### src/rtl/decode_pkg.sv
// ============================================================================
// Module      : decode_pkg
// Description : Opcode constants, ALU operation codes and the decoded control
//               bundle shared by the decode stage and its decode logic.
// Revision    : 1.0 - initial release
// ============================================================================
`default_nettype none

package decode_pkg;

    localparam logic [6:0] OPC_LOAD   = 7'b0000011;
    localparam logic [6:0] OPC_STORE  = 7'b0100011;
    localparam logic [6:0] OPC_OP     = 7'b0110011;
    localparam logic [6:0] OPC_OP_IMM = 7'b0010011;
    localparam logic [6:0] OPC_BRANCH = 7'b1100011;
    localparam logic [6:0] OPC_LUI    = 7'b0110111;
    localparam logic [6:0] OPC_JAL    = 7'b1101111;

    localparam logic [6:0] F7_BASE    = 7'b0000000;
    localparam logic [6:0] F7_ALT     = 7'b0100000;
    localparam logic [6:0] F7_MULDIV  = 7'b0000001;

    // The lower half is indexed by funct3; the upper half is the MUL/DIV family.
    // SUB/SRA share ALU_ADD/ALU_SR because the base half has only eight codes.
    typedef enum logic [3:0] {
        ALU_ADD    = 4'd0,
        ALU_SLL    = 4'd1,
        ALU_SLT    = 4'd2,
        ALU_SLTU   = 4'd3,
        ALU_XOR    = 4'd4,
        ALU_SR     = 4'd5,
        ALU_OR     = 4'd6,
        ALU_AND    = 4'd7,
        ALU_MUL    = 4'd8,
        ALU_MULH   = 4'd9,
        ALU_MULHSU = 4'd10,
        ALU_MULHU  = 4'd11,
        ALU_DIV    = 4'd12,
        ALU_DIVU   = 4'd13,
        ALU_REM    = 4'd14,
        ALU_REMU   = 4'd15
    } aluop_e;

    typedef struct packed {
        logic [4:0]  rd;
        logic [4:0]  rs1;
        logic [4:0]  rs2;
        logic [31:0] imm;
        aluop_e      aluOp;
        logic        memWrite;
        logic        regWrite;
        logic        aluSrc;
        logic        memToReg;
        logic        branch;
        logic        jump;
        logic        illegal;
    } ctrl_t;

    function automatic aluop_e alu_base(input logic [2:0] funct3);
        return aluop_e'({1'b0, funct3});
    endfunction

endpackage

`default_nettype wire

### src/rtl/decode_logic.sv
// ============================================================================
// Module      : decode_logic
// Description : Purely combinational RV32 subset decoder (instr -> ctrl_t).
//               DECODE_RV32M_EN enables the MUL/DIV family (funct7 0000001).
// Revision    : 1.0 - initial release
// ============================================================================
`default_nettype none

module decode_logic
    import decode_pkg::*;
(
    input  logic [31:0] instr_i,
    output ctrl_t       ctrl_o
);

    logic [6:0] w_opcode;
    logic [2:0] w_funct3;
    logic [6:0] w_funct7;
    logic       w_illegal;
    ctrl_t      w_ctrl;

    assign w_opcode = instr_i[6:0];
    assign w_funct3 = instr_i[14:12];
    assign w_funct7 = instr_i[31:25];

    always_comb begin
        w_ctrl     = '0;
        w_illegal  = 1'b0;
        w_ctrl.rd  = instr_i[11:7];
        w_ctrl.rs1 = instr_i[19:15];
        w_ctrl.rs2 = instr_i[24:20];
        w_ctrl.aluOp = ALU_ADD;

        case (w_opcode)
            OPC_LOAD: begin
                w_ctrl.imm      = {{20{instr_i[31]}}, instr_i[31:20]};
                w_ctrl.regWrite = 1'b1;
                w_ctrl.memToReg = 1'b1;
            end
            OPC_STORE: begin
                w_ctrl.imm      = {{20{instr_i[31]}}, instr_i[31:25], instr_i[11:7]};
                w_ctrl.memWrite = 1'b1;
            end
            OPC_OP: begin
                w_ctrl.aluSrc   = 1'b1;
                w_ctrl.regWrite = 1'b1;
                case (w_funct7)
                    F7_BASE: w_ctrl.aluOp = alu_base(w_funct3);
                    F7_ALT: begin
                        if (w_funct3 == 3'b000 || w_funct3 == 3'b101)
                            w_ctrl.aluOp = alu_base(w_funct3);
                        else
                            w_illegal = 1'b1;
                    end
`ifdef DECODE_RV32M_EN
                    F7_MULDIV: w_ctrl.aluOp = aluop_e'({1'b1, w_funct3});
`endif
                    default: w_illegal = 1'b1;
                endcase
            end
            OPC_OP_IMM: begin
                w_ctrl.imm      = {{20{instr_i[31]}}, instr_i[31:20]};
                w_ctrl.regWrite = 1'b1;
                w_ctrl.aluOp    = alu_base(w_funct3);
            end
            OPC_BRANCH: begin
                w_ctrl.imm    = {{19{instr_i[31]}}, instr_i[31], instr_i[7],
                                 instr_i[30:25], instr_i[11:8], 1'b0};
                w_ctrl.branch = 1'b1;
                w_ctrl.aluSrc = 1'b1;
            end
            OPC_LUI: begin
                w_ctrl.imm      = {instr_i[31:12], 12'b0};
                w_ctrl.regWrite = 1'b1;
            end
            OPC_JAL: begin
                w_ctrl.imm      = {{11{instr_i[31]}}, instr_i[31], instr_i[19:12],
                                   instr_i[20], instr_i[30:21], 1'b0};
                w_ctrl.regWrite = 1'b1;
                w_ctrl.jump     = 1'b1;
            end
            default: w_illegal = 1'b1;
        endcase

        if (instr_i[1:0] != 2'b11)
            w_illegal = 1'b1;

        if (w_illegal) begin
            w_ctrl.regWrite = 1'b0;
            w_ctrl.memWrite = 1'b0;
            w_ctrl.branch   = 1'b0;
            w_ctrl.jump     = 1'b0;
        end
        w_ctrl.illegal = w_illegal;

        if (w_ctrl.rd == 5'd0)
            w_ctrl.regWrite = 1'b0;
    end

    assign ctrl_o = w_ctrl;

endmodule

`default_nettype wire

### src/rtl/decode_stage.sv
// ============================================================================
// Module      : decode_stage
// Description : Decode pipeline stage with output + skid register and a
//               saturating illegal-instruction counter. DECODE_RV32M_EN
//               (in decode_logic) enables MUL/DIV decode.
// Revision    : 1.0 - initial release
// ============================================================================
`default_nettype none

module decode_stage
    import decode_pkg::*;
#(
    parameter int PC_W  = 32,
    parameter int CNT_W = 8
) (
    input  logic             clk,
    input  logic             rst_n,
    input  logic             in_valid,
    output logic             in_ready,
    input  logic [31:0]      in_instr,
    input  logic [PC_W-1:0]  in_pc,
    input  logic             flush,
    output logic             out_valid,
    input  logic             out_ready,
    output logic [PC_W-1:0]  out_pc,
    output ctrl_t            out_ctrl,
    output logic [CNT_W-1:0] illegal_cnt
);

    ctrl_t             w_dec_ctrl;
    logic              w_accept;
    logic              w_deliver;

    logic              out_valid_q,  out_valid_d;
    ctrl_t             out_ctrl_q,   out_ctrl_d;
    logic [PC_W-1:0]   out_pc_q,     out_pc_d;
    logic              skid_valid_q, skid_valid_d;
    ctrl_t             skid_ctrl_q,  skid_ctrl_d;
    logic [PC_W-1:0]   skid_pc_q,    skid_pc_d;
    logic [CNT_W-1:0]  cnt_q,        cnt_d;

    decode_logic u_decode_logic (
        .instr_i (in_instr),
        .ctrl_o  (w_dec_ctrl)
    );

    assign w_accept  = in_valid && !skid_valid_q;
    assign w_deliver = out_valid_q && out_ready;

    always_comb begin
        out_valid_d  = out_valid_q;
        out_ctrl_d   = out_ctrl_q;
        out_pc_d     = out_pc_q;
        skid_valid_d = skid_valid_q;
        skid_ctrl_d  = skid_ctrl_q;
        skid_pc_d    = skid_pc_q;
        cnt_d        = cnt_q;

        if (w_deliver && out_ctrl_q.illegal && !(&cnt_q))
            cnt_d = cnt_q + 1'b1;

        if (flush) begin
            out_valid_d  = 1'b0;
            skid_valid_d = 1'b0;
        end else if (!out_valid_q || w_deliver) begin
            // Skid entry is older than anything offered now, so it drains first.
            if (skid_valid_q) begin
                out_valid_d  = 1'b1;
                out_ctrl_d   = skid_ctrl_q;
                out_pc_d     = skid_pc_q;
                skid_valid_d = 1'b0;
            end else begin
                out_valid_d = w_accept;
                if (w_accept) begin
                    out_ctrl_d = w_dec_ctrl;
                    out_pc_d   = in_pc;
                end
            end
        end else if (w_accept) begin
            skid_valid_d = 1'b1;
            skid_ctrl_d  = w_dec_ctrl;
            skid_pc_d    = in_pc;
        end
    end

    always_ff @(posedge clk) begin
        if (!rst_n) begin
            out_valid_q  <= 1'b0;
            out_ctrl_q   <= '0;
            out_pc_q     <= '0;
            skid_valid_q <= 1'b0;
            skid_ctrl_q  <= '0;
            skid_pc_q    <= '0;
            cnt_q        <= '0;
        end else begin
            out_valid_q  <= out_valid_d;
            out_ctrl_q   <= out_ctrl_d;
            out_pc_q     <= out_pc_d;
            skid_valid_q <= skid_valid_d;
            skid_ctrl_q  <= skid_ctrl_d;
            skid_pc_q    <= skid_pc_d;
            cnt_q        <= cnt_d;
        end
    end

    assign in_ready    = !skid_valid_q;
    assign out_valid   = out_valid_q;
    assign out_ctrl    = out_ctrl_q;
    assign out_pc      = out_pc_q;
    assign illegal_cnt = cnt_q;

endmodule

`default_nettype wire

### config.mk
export PLATFORM = ihp-sg13g2
export DESIGN_NAME = decode_stage
export DESIGN_NICKNAME = d
export VERILOG_FILES = /design/src/rtl/decode_pkg.sv /design/src/rtl/decode_logic.sv /design/src/rtl/decode_stage.sv
export SDC_FILE = /design/constraint.sdc
export NUM_CORES = 1
export LEC_CHECK = 0
export BUFFER_PORTS_ARGS = -buffer_cell sg13g2_buf_4
export CELL_PAD_IN_SITES_DETAIL_PLACEMENT = 0
export CELL_PAD_IN_SITES_GLOBAL_PLACEMENT = 1
export CORE_ASPECT_RATIO = 1.2
export CORE_MARGIN = 20
export CORE_UTILIZATION = 41
export DETAILED_ROUTE_END_ITERATION = 10
export PLACE_DENSITY = 0.8
export SLEW_MARGIN = 10
export SYNTH_ARGS = -nofsm -noshare
export SYNTH_HDL_FRONTEND = slang
export SYNTH_SLANG_ARGS = --single-unit
### constraint.sdc
create_clock -name clk -period 1.26 [get_ports clk]
set_clock_uncertainty 0.15 [all_clocks]
set_input_delay 0.252 -clock clk [delete_from_list [all_inputs] [get_ports clk]]
set_output_delay 0.252 -clock clk [all_outputs]
set_load 0.005 [all_outputs]
# After elaboration in Yosys (flattened, before gate mapping)
# Cells that the tools add are included.
# word_totals
regBits	190
out_inout_bits	100
wordCells	87
# op_classes
addsub	1
n_eq_ne	10
n_mux	22
n_bitwise	3
reduce_logical	22
# op_table
op	count
case mux 32 bit (5 select lines)	1
two-way mux 58 bit	2
two-way mux 32 bit	2
equality test 7 x 6 -> 1 bit (second input constant)	4
equality test 7 bit (second input constant)	2
two-way mux 1 bit	10
adder 8 x 1 -> 8 bit (second input constant)	1
case mux 4 bit (2 select lines)	1
AND reduction 8 bit	1
equality test 7 x 2 -> 1 bit (second input constant)	1
equality test 7 x 5 -> 1 bit (second input constant)	1
zero test 7 bit	1
case mux 3 bit (2 select lines)	1
AND reduction 3 bit	2
OR reduction 2 bit	3
OR reduction 6 bit	1
zero test 5 bit	1
OR reduction 5 bit	1
logical AND 1 bit	4
two-way mux 2 bit	2
case mux 1 bit (2 select lines)	2
equality test 3 bit (second input constant)	1
zero test 1 bit	3
zero test 3 bit	1
6 further kinds	9

# Depth between registers and ports, before layout
# Gate-level depths: netlist of run 1.
# logic_depth
ltp_word	10
depth_mapped	8
depth_no_buf	5

# Hierarchy
# Synthesis of run 1 repeated with hierarchy kept, for this count alone.
# unflattened
cells_unflattened	885
hier_area_um2	18650.1
# modules_own_cells
module	n_inst	cells_per_inst	area_per_inst_um2	seq_area_each_um2
decode_stage	1	738	17235.0	9307.9
decode_logic	1	147	1415.2	0.0

# Worst setup path after synthesis of run 1
# Ideal clock, no wire load.
# synth_path
path_type	input -> register
start	input port in_instr[6]
end	register out_ctrl_q (netlist bit out_ctrl[32])
setup_ps	138
arrival_time_ps	1073
slack_ps	-101
path_stages	8
path_buffers	3
cell_sequence	buf_16 nand4_1 or3_1 buf_4 nand2_2 a21oi_2 buf_8 a221oi_1
# synth_via
elab_chain_len	5
# synth_lines
element	line_no	text
start: declaration	decode_stage.sv:20	input logic [31:0] in_instr,
equality test 7 x 2 -> 1 bit / equality test 7 x 5 -> 1 bit (equally long branches)	decode_logic.sv:34	case (w_opcode)
OR reduction 2 bit (no line)	n/a	
case mux 32 bit (5 select lines) (*)	decode_logic.sv:34	
two-way mux 58 bit (*)	decode_stage.sv:74	if (w_accept) begin
two-way mux 58 bit (*)	decode_stage.sv:67	if (skid_valid_q) begin
end signal: assignment	decode_stage.sv:97	out_ctrl_q <= out_ctrl_d;
end: declaration	decode_stage.sv:35	ctrl_t out_ctrl_q, out_ctrl_d;
# Mark *: on every way between the ends. The rest lies on a longest branch, timed or not. The select of a mux whose other input is x is not followed.
# A chain may end at the register's enable or synchronous reset.

# Worst setup path in the final report of run 1
# layout_path
start	register skid_valid_q
end	register skid_ctrl_q[3] (netlist bit)
# layout_via
elab_chain_len	3
# layout_lines
element	line_no	text
start: declaration	decode_stage.sv:37	logic skid_valid_q, skid_valid_d;
start signal: assignment	decode_stage.sv:99	skid_valid_q <= skid_valid_d;
zero test 1 bit	decode_stage.sv:47	assign w_accept = in_valid && !skid_valid_q;
logical AND 1 bit	decode_stage.sv:47	
AND reduction 3 bit (no line)	n/a	
end signal: assignment	decode_stage.sv:100	skid_ctrl_q <= skid_ctrl_d;
end: declaration	decode_stage.sv:38	ctrl_t skid_ctrl_q, skid_ctrl_d;
# Every way passes these cells.

==> results of run 1 <==
## state kept, by name (all words and copies together), names as in the netlist
register	flops
illegal_cnt	8
skid_pc_q	32
skid_ctrl_q	57
out_valid	1
out_pc	32
out_ctrl	57
skid_valid_q	1
## power by group
| part | switching [W] | total [W] | internal [W] |
|---|---|---|---|
| clock | 0.00188 | 0.00566 | 0.00378 |
| sequential | 0.0000763 | 0.00839 | 0.00832 |
| combinational | 0.000542 | 0.00120 | 0.000654 |
## cells in the mapped netlist
master / n / area share (%)
nor4_2: 3 / 0.39
xnor2_1: 5 / 0.43
a21o_1: 1 / 0.076
dfrbpq_1: 188 / 55
or4_1: 2 / 0.17
nor2_1: 114 / 4.9
nor3_1: 62 / 3.3
a22oi_1: 11 / 0.71
buf_8: 4 / 0.56
nor3_2: 2 / 0.19
a221oi_1: 21 / 1.8
mux2_1: 47 / 5.1
nand2b_1: 5 / 0.27
nand2b_2: 1 / 0.086
and2_1: 14 / 0.76
nand3_1: 21 / 1.1
nand4_1: 10 / 0.65
nand2_2: 2 / 0.13
a21oi_2: 4 / 0.35
buf_2: 28 / 1.5
buf_4: 8 / 0.69
nor2_2: 1 / 0.065
nand3b_1: 4 / 0.30
and3_1: 1 / 0.076
and4_1: 1 / 0.086
nand2_1: 153 / 6.6
nor2b_1: 7 / 0.38
or3_1: 4 / 0.30
nor4_1: 5 / 0.32
buf_1: 48 / 2.1
or2_1: 2 / 0.11
tiehi: 1 / 0.043
inv_1: 8 / 0.26
xor2_1: 3 / 0.26
mux2_2: 1 / 0.12
o21ai_1: 79 / 4.3
a21oi_1: 116 / 6.3
tielo: 1 / 0.043
buf_16: 1 / 0.27
## metrics by stage
stage / std cells / total power [W]
CTS: 1567 / 0.0153
detailed placement: 1462 / 0.00949
global route: 1585 / 0.0157
finish: 1585 / 0.0152
global placement: 1462 / 0.00948
floorplan: 1176 / 0.00889
## per-layer routing
layer   GRT usage [%]  part of all wire [%]
Metal2           23.0                    55
Metal5              0                     0
Metal3           13.7                    43
Metal4              0                   2.2
## layout make-up
type | instances | area, um2 | share of cell area, %
repair buffers | 445 | 5870 | 23.6
tie cells | 189 | 1370 | 5.53
clock buffers | 49 | 1500 | 6.06
inverters | 8 | 50.8 | 0.205
multi-input cells | 702 | 6790 | 27.3
flip-flops and latches | 188 | 9210 | 37.1
clock inverters | 4 | 21.8 | 0.0877
## kinds of logic (layout without fill, tap and decap cells)
family	after synthesis	in the layout	share of synthesized area, %
compound gates	232	232	13.5
mux	48	48	5.20
flops	188	188	54.9
buf+inv	97	506	5.37
other cells	2	189	0.0865
simple gates	414	414	20.3
xor+xnor	8	8	0.692
## final timing paths
path,cells after the start,end,startpoint
setup / recovery,5,skid_ctrl_q[3]$_SDFFE_PN0P_,skid_valid_q$_SDFFE_PP0P_
setup reg to reg,5,skid_ctrl_q[3]$_SDFFE_PN0P_,skid_valid_q$_SDFFE_PP0P_
hold / removal,4,skid_ctrl_q[19]$_SDFFE_PN0P_,in_instr[28]
hold reg to reg,2,skid_ctrl_q[5]$_SDFFE_PN0P_,skid_ctrl_q[5]$_SDFFE_PN0P_
## worst min-delay path: cells and delay by family
family	cells	cell delay [ns]
buf+inv	2	0.16
simple gates	1	0.05
compound gates	1	0.06
## timing repair
action                                 CTS  global route
cloned                                   0             0
resized for setup                       12            59
setup endpoints to repair               16           158
hold buffers                            52             0
endpoints found under the hold margin   85             0
setup buffers                            1            18
pin swaps                                2            17
==> results_dict.tcl, run 1 <==
set metrics [dict create \
    outcome "complete, but fails checks" \
    violations "fanout limit" \
    ys_seq_elements 188 \
    worstPathRequired_ns 1.35 \
    syn_area_um2 16800 \
    start_util_pct 42.3 \
    wl_per_cell_um 25.1 \
    cp_top_family "simple AND/OR/NAND/NOR gates" \
    seq_area_frac_synth_pct 54.9 \
    cts_max_level 5 \
    cpMaxStageDelayCell "or3_2" \
    worst_ep_arrival_time_ns 1.34 \
    vias_per_cell 5.39 \
    fmax_mhz 806 \
    final_core_util_pct 62.5 \
    drt-metal2-wl_um 21900 \
    wl_metal4_um 884 \
    drtIter0Drc 400 \
    start_kind "flip-flop" \
    worst-slew-pin-transition_ns 0.239 \
    diodes 0 \
    final_area_um2 24800 \
    leakagePower_nw 1110 \
    netlist_instances 989 \
    dpl-instance-area_um2 21900 \
    grtUsageTotal_pct 8.94 \
    grt-ovfl-total 0 \
    relSlewSlack_pct 90.5 \
    final_common_cell "tiehi" \
    hold_viol_final 0 \
    reg2reg_slack_ns 0.02 \
    gp_congestion 0.538 \
    worstSetupEndpointType "flip-flop" \
    clockBufferDepth 3 \
    critPathMaxStageDelay_ns 0.23 \
    n_fill_cell 2057 \
    drc 0 \
    dp_slack_ns -0.162 \
    clk_latency_ns 0.37 \
    grt_max_degree 17 \
    holdCritPathClass "primary input to flip-flop" \
    vias 8538 \
    tapCellCount 0 \
    ant_nets 0 \
    drive_above_1_share_pct 22.3 \
    die_h_um 262 \
    nNetsFinal 1652 \
    port_buffers 167 \
    critPathMaxFanout 5 \
    dieArea_um2 58800 \
    ios 169 \
    syn2layout_area_growth_pct 47.8 \
    final_cell_mix "tiehi, dfrbpq_1, buf_4" \
    maxSlewViolCount 0 \
    drv_fanout 1 \
    ys_types 39 \
    crit_chain "nand2b_2, or3_2, buf_4, or4_1, a21oi_1" \
    min_period_over_period_pct 98.5 \
    hpwl_um 31400 \
    ir_drop_mv 13.1 \
    timing.critical_path.buf_inv 1 \
    rsz0062_at_grt "true" \
    clock_sink_count 188 \
    crit_type "flip-flop to flip-flop" \
    grt_pass1_vias 8907 \
    numCtsBuffers 49 \
    grt_pass1_wl_um 61400 \
    setup_slack_ns 0.0186 \
    period_needed_ns 1.24 \
    first_pass_iters 4 \
    grt_antenna_before_repair 0 \
    clk_pin_slew_ns 0.03 \
    whs_ns 0.0452 \
    core-area_um2 39700 \
    wl_metal3_um 17100 \
    final-setup-viol-count 0 \
    root_buffer "buf_8" \
    cap_viol_max_count 0 \
    cts_tree "built" \
    powerDensity_nw_per_um2 614 \
    row_count 57 \
    syn_area_per_cell_um2 17.0 \
    fin_setup_tns_ns 0 \
    wl_um 39900 \
    ys_warn_count 1 \
    die_x_um 225 \
]
No activity file was read; power rests on OpenSTA's default activity.
==> run 2: changes to the inputs <==
--- a/config.mk
+++ b/config.mk
@@ -8,7 +8,7 @@
 export BUFFER_PORTS_ARGS = -buffer_cell sg13g2_buf_4
 export CELL_PAD_IN_SITES_DETAIL_PLACEMENT = 0
 export CELL_PAD_IN_SITES_GLOBAL_PLACEMENT = 1
-export CORE_ASPECT_RATIO = 1.2
+export CORE_ASPECT_RATIO = 0.7
 export CORE_MARGIN = 20
 export CORE_UTILIZATION = 41
 export DETAILED_ROUTE_END_ITERATION = 10
==> results_dict.tcl, run 2 (synthesis gave the netlist of run 1 again) <==
set metrics [dict create \
    gp_congestion 0.554 \
    syn2layout_area_growth_pct 48.9 \
    crit_type "flip-flop to flip-flop" \
    numCtsBuffers 49 \
    wl_um 40100 \
    clk_pin_slew_ns 0.03 \
    ant_nets 0 \
    wl_metal3_um 18500 \
    setup_slack_ns -0.0165 \
    period_needed_ns 1.28 \
    leakagePower_nw 1150 \
    worst_ep_arrival_time_ns 1.38 \
    worstSetupEndpointType "flip-flop" \
    grtUsageTotal_pct 8.92 \
    drt-metal2-wl_um 21000 \
    critPathMaxFanout 8 \
    grt_antenna_before_repair 0 \
    rsz0062_at_grt "true" \
    vias 8534 \
    hold_viol_final 0 \
    min_period_over_period_pct 101 \
    nNetsFinal 1667 \
    grt_max_degree 17 \
    final_cell_mix "tiehi, dfrbpq_1, buf_4" \
    die_x_um 282 \
    p_seq_share_pct 55.0 \
    worst-slew-pin-transition_ns 0.242 \
    drc 0 \
    start_kind "flip-flop" \
    swShare_pct 16.4 \
    wl_metal4_um 598 \
    hpwl_um 31600 \
    multi_input_area_um2 6780 \
    start_util_pct 41.8 \
    dp_slack_ns -0.200 \
    root_buffer "buf_8" \
    ios 169 \
    seq_area_um2 9210 \
    p_clk_share_pct 37.1 \
    final_common_cell "tiehi" \
    drive_above_1_share_pct 21.8 \
    clockBufferDepth 3 \
    grt-ovfl-total 0 \
    clock_sink_count 188 \
    p_int_w 0.0128 \
    n_fill_cell 2045 \
    wl_per_cell_um 25.0 \
    cts_tree "built" \
    port_buffers 167 \
    vias_per_cell 5.33 \
    core-area_um2 40200 \
    holdCritPathClass "primary input to flip-flop" \
    final-setup-viol-count 8 \
    clk_latency_ns 0.39 \
    relSlewSlack_pct 90.3 \
    powerDensity_nw_per_um2 610 \
    tapCellCount 0 \
    die_h_um 209 \
    drv_fanout 1 \
    net-switching-power_w 0.00249 \
    grt_pass1_wl_um 62400 \
    fmax_mhz 783 \
    first_pass_iters 4 \
    cap_viol_max_count 0 \
    drtIter0Drc 369 \
    diodes 0 \
    worstPathRequired_ns 1.37 \
    row_count 44 \
    maxSlewViolCount 0 \
    combPwrFrac_pct 7.8 \
    cts_max_level 5 \
    power_w 0.0153 \
    dieArea_um2 59000 \
    violations "fanout limit, setup timing" \
    grt_pass1_vias 9214 \
    ir_drop_mv 12.2 \
    outcome "complete, but fails checks" \
]
run 2: changes by cell type in the layout (fill, tap and decap cells not counted), sizes merged:
cell,before,now
dlygate4sd3,51,61
buf,442,448
dlygate4sd2,1,0
run 2: power groups by stage:
stage / logic [W] / registers, W / clock network, W
floorplan: 0.000447 / 0.00844 / 0
global placement: 0.00104 / 0.00846 / 0
detailed placement: 0.00105 / 0.00846 / 0
CTS: 0.00117 / 0.00839 / 0.00574
global route: 0.00131 / 0.00840 / 0.00601
finish: 0.00119 / 0.00839 / 0.00567
run 2: per-stage QoR:
stage | setup TNS [ns] | util [%] | hold WS [ns] | std cells | area [um2]
after floorplan | -0.507 | - | 0.116 | 1176 | 18200
after global placement | -13.42 | 55.0 | 0.129 | 1480 | 22100
after detailed placement | -17.79 | 55.0 | 0.132 | 1480 | 22100
after CTS | -0.0356 | 61.4 | 0.00571 | 1593 | 24700
after global routing | -3.71 | 62.2 | 0.0109 | 1600 | 25000
final | -0.0523 | 62.2 | 0.0310 | 1600 | 25000
run 2: what timing repair did:
item                                    CTS  global route
endpoints found under the setup margin   95           117
pin swaps                                 1            19
setup buffers                             1             8
hold buffers                             60             2
hold endpoints to repair                103             1
gates resized for setup                  14            46
run 2: metal layers:
| metal | global-route usage [%] | share of wire [%] | vias up |
|---|---|---|---|
| Metal5 | 0 | 0.012 | - |
| Metal4 | 0 | 1.5 | 4 |
| Metal3 | 15.3 | 46 | 101 |
| Metal2 | 20.9 | 52 | 3827 |
| Metal1 | - | - | 4602 |
run 2: area by class of cell:
cell class                      instances  share of cell area [%]
Tie cell                              189                    5.49
Clock buffer                           49                    6.02
Multi-Input combinational cell        702                    27.1
Sequential cell                       188                    36.9
Timing Repair Buffer                  460                    24.2
Inverter                                8                   0.225
Clock inverter                          4                  0.0871
run 2: worst paths after layout:
kind,start,slack [ns],end,cells past startpoint
max,skid_valid_q$_SDFFE_PP0P_,-0.02,skid_pc_q[22]$_SDFFE_PN0P_,8
min,in_instr[27],0.03,skid_ctrl_q[18]$_SDFFE_PN0P_,4
max reg2reg,skid_valid_q$_SDFFE_PP0P_,-0.02,skid_pc_q[22]$_SDFFE_PN0P_,8
min reg2reg,skid_ctrl_q[5]$_SDFFE_PN0P_,0.14,skid_ctrl_q[5]$_SDFFE_PN0P_,2
run 2: worst max-delay path: stages, from the launching register on:
cell and delay (ns):
dfrbpq_2 0.20, nand2b_2 0.14, nor3_2 0.15, buf_8 0.13
buf_2 0.09, buf_8 0.09, buf_8 0.09, nand2_1 0.05
a21oi_1 0.07
==> run 3: changes to the inputs <==
--- a/config.mk
+++ b/config.mk
@@ -5,15 +5,17 @@
 export SDC_FILE = /design/constraint.sdc
 export NUM_CORES = 1
 export LEC_CHECK = 0
+export ABC_AREA = 1
 export BUFFER_PORTS_ARGS = -buffer_cell sg13g2_buf_4
 export CELL_PAD_IN_SITES_DETAIL_PLACEMENT = 0
 export CELL_PAD_IN_SITES_GLOBAL_PLACEMENT = 1
 export CORE_ASPECT_RATIO = 0.7
 export CORE_MARGIN = 20
-export CORE_UTILIZATION = 41
+export CORE_UTILIZATION = 40
 export DETAILED_ROUTE_END_ITERATION = 10
 export PLACE_DENSITY = 0.8
 export SLEW_MARGIN = 10
 export SYNTH_ARGS = -nofsm -noshare
 export SYNTH_HDL_FRONTEND = slang
+export SYNTH_HIERARCHICAL = 1
 export SYNTH_SLANG_ARGS = --single-unit
==> results_dict.tcl, run 3 <==
set metrics [dict create \
    outcome "complete, but fails checks" \
    violations "fanout limit" \
    min_period_over_period_pct 99.4 \
    final_common_cell "o21ai_1" \
    final-setup-viol-count 0 \
    synth_area_leaders "dfrbpq_1, o21ai_1, a21oi_1" \
    final_area_um2 26000 \
    drc 0 \
    holdCritPathClass "primary input to flip-flop" \
    syn_area_per_cell_um2 14.6 \
    maxSlewViolCount 0 \
    period_needed_ns 1.25 \
    wl_per_cell_um 22.1 \
    synth_top_area_share_pct 53.2 \
    worstPathRequired_ns 1.36 \
    metal2_usage_pct 19.3 \
    crit_type "flip-flop to flip-flop" \
    cpMostUsedCell "buf_2" \
    clockBufferDepth 3 \
    ys_seq_elements 190 \
    grt_pass1_wl_um 62400 \
    cpMaxStageDelayCell "dfrbpq_2" \
    ys_types 23 \
    ir_drop_mv 11.3 \
    post-synth-top-count-cell "o21ai_1" \
    start_util_pct 41.2 \
    grt_pass1_vias 9604 \
    dp_slack_ns -0.389 \
    cts_tree "built" \
    vias_per_cell 5.02 \
    vias 9157 \
    numCtsBuffers 49 \
    cts_max_level 5 \
    syn_area_um2 17500 \
    use_metal4_pct 0.0424 \
    relSlewSlack_pct 91.6 \
    grt_util_metal3_pct 15.1 \
    synth_top_area_cell "dfrbpq_1" \
    ios 169 \
    clk_pin_slew_ns 0.03 \
    top_usage_layer "Metal2" \
    powerDensity_nw_per_um2 594 \
    die_x_um 290 \
    core-area_um2 42500 \
    wl_um 40400 \
    worst_ep_arrival_time_ns 1.36 \
    dieArea_um2 62300 \
    clock_sink_count 190 \
    synth_commonest_cells "o21ai_1, inv_1, a21oi_1, dfrbpq_1, nand2_1" \
    netlist_instances 1200 \
    worstSetupEndpointType "flip-flop" \
    final_core_util_pct 61.1 \
    drv_fanout 1 \
    leakagePower_nw 1230 \
    diodes 0 \
    crit_chain "inv_4, buf_8, nand4_1, buf_2, buf_2, buf_4, buf_2, o21ai_1, a21oi_1" \
    drive_above_1_share_pct 21.3 \
    nNetsFinal 1892 \
    start_kind "flip-flop" \
    dp_cells 1706 \
    grt-ovfl-total 0 \
    timing.critical_path.buf_inv 6 \
    ant_nets 0 \
    fmax_mhz 798 \
    grtUsageTotal_pct 8.50 \
    final_cell_mix "o21ai_1, inv_1, buf_4" \
    first_pass_iters 4 \
    die_h_um 215 \
    cp_top_family "buffers and inverters" \
    cap_viol_max_count 0 \
    rsz0062_at_grt "true" \
    tapCellCount 0 \
    hold_viol_final 0 \
    seq_area_frac_synth_pct 53.2 \
    drtIter0Drc 305 \
    setup_slack_ns 0.00709 \
    critPathMaxFanout 6 \
    grt_max_degree 17 \
    gp_congestion 0.538 \
    final_cell_count_no_fill 1823 \
    grt_antenna_before_repair 0 \
    clk_latency_ns 0.38 \
    row_count 45 \
    ys_warn_count 4 \
    syn2layout_area_growth_pct 48.3 \
    hpwl_um 31900 \
    root_buffer "buf_8" \
    dpl-instance-area_um2 23000 \
    synth_top_flop_cell "dfrbpq_1" \
    port_buffers 168 \
    critPathMaxStageDelay_ns 0.19 \
    worst-slew-pin-transition_ns 0.211 \
]
-- run 3: changes by cell type in the layout (fill, tap and decap cells not counted), moves of 11 or more --
cell / change
nor3_1: -54
a221oi_1: -21
and2_1: -13
a22oi_1: -11
dlygate4sd3_1: -13
buf_4: +16
inv_1: +207
nor2_1: -101
mux2_1: -47
nand2_1: -25
a21oi_2: -13
a21oi_1: +83
nand2_2: +15
o21ai_1: +205
-- run 3: worst paths after layout --
| path | startpoint | cells past startpoint | to | slack [ns] |
|---|---|---|---|---|
| setup / recovery | skid_valid_q$_SDFFE_PP0P_ | 9 | skid_pc_q[19]$_SDFFE_PN0P_ | 0.007 |
| hold / removal | in_valid | 4 | out_valid$_SDFFE_PP0P_ | 0.05 |
| setup reg to reg | skid_valid_q$_SDFFE_PP0P_ | 9 | skid_pc_q[19]$_SDFFE_PN0P_ | 0.007 |
| hold reg to reg | out_pc[11]$_SDFFE_PN0P_ | 2 | out_pc[11]$_SDFFE_PN0P_ | 0.13 |
-- run 3: cells by family after synthesis --
kind of cell / synth area share, %
AO/OA/AOI/OAI: 24.6
XOR/XNOR: 0.249
buffers and inverters: 12.5
flip-flops: 53.2
other: 0.0830
AND/OR/NAND/NOR: 9.44
-- run 3: final cells by class --
class / instances / area (um2)
Clock inverter: 2 / 10.9
Tie cell: 191 / 1390
Inverter: 221 / 1220
Multi-Input combinational cell: 686 / 6100
Sequential cell: 190 / 9320
Timing Repair Buffer: 484 / 6410
Fill cell: 2268 / 16500
Clock buffer: 49 / 1500
-- run 3: repair_timing --
action                                 CTS  global route
endpoints found under the hold margin   62             0
gates resized for setup                 19            82
hold buffers                            50             0
cloned                                   0             0
pin swaps                                4            45
setup endpoints to repair               99           167
setup buffers                            7            14
-- run 3: routing by layer --
| metal | wire (um) | share of wire (%) |
|---|---|---|
| Metal5 | 0 | 0 |
| Metal4 | 521 | 1.3 |
| Metal3 | 19400 | 48 |
| Metal2 | 20500 | 51 |
-- run 3: where the power goes --
group          internal [W]  switching, W
Combinational      0.000653      0.000584
Clock               0.00377       0.00189
Sequential          0.00845     0.0000825
Total                0.0129       0.00255
-- run 3: stage by stage --
stage                     hold slack (ns)  setup TNS, ns  power [W]
after floorplan                     0.121          -3.09    0.00903
after global placement              0.127         -20.35    0.00968
after detailed placement            0.131         -24.47    0.00970
after CTS                          0.0142         -0.226     0.0155
after global routing               0.0418          -2.76     0.0159
final                              0.0514              0     0.0154
-- run 3: worst register-to-register path, delay by kind of cell (launching register included) --
family | cells | stage delay (ns)
buffers and inverters | 6 | 0.52
flip-flops | 1 | 0.19
AO/OA/AOI/OAI | 2 | 0.15
AND/OR/NAND/NOR | 1 | 0.11
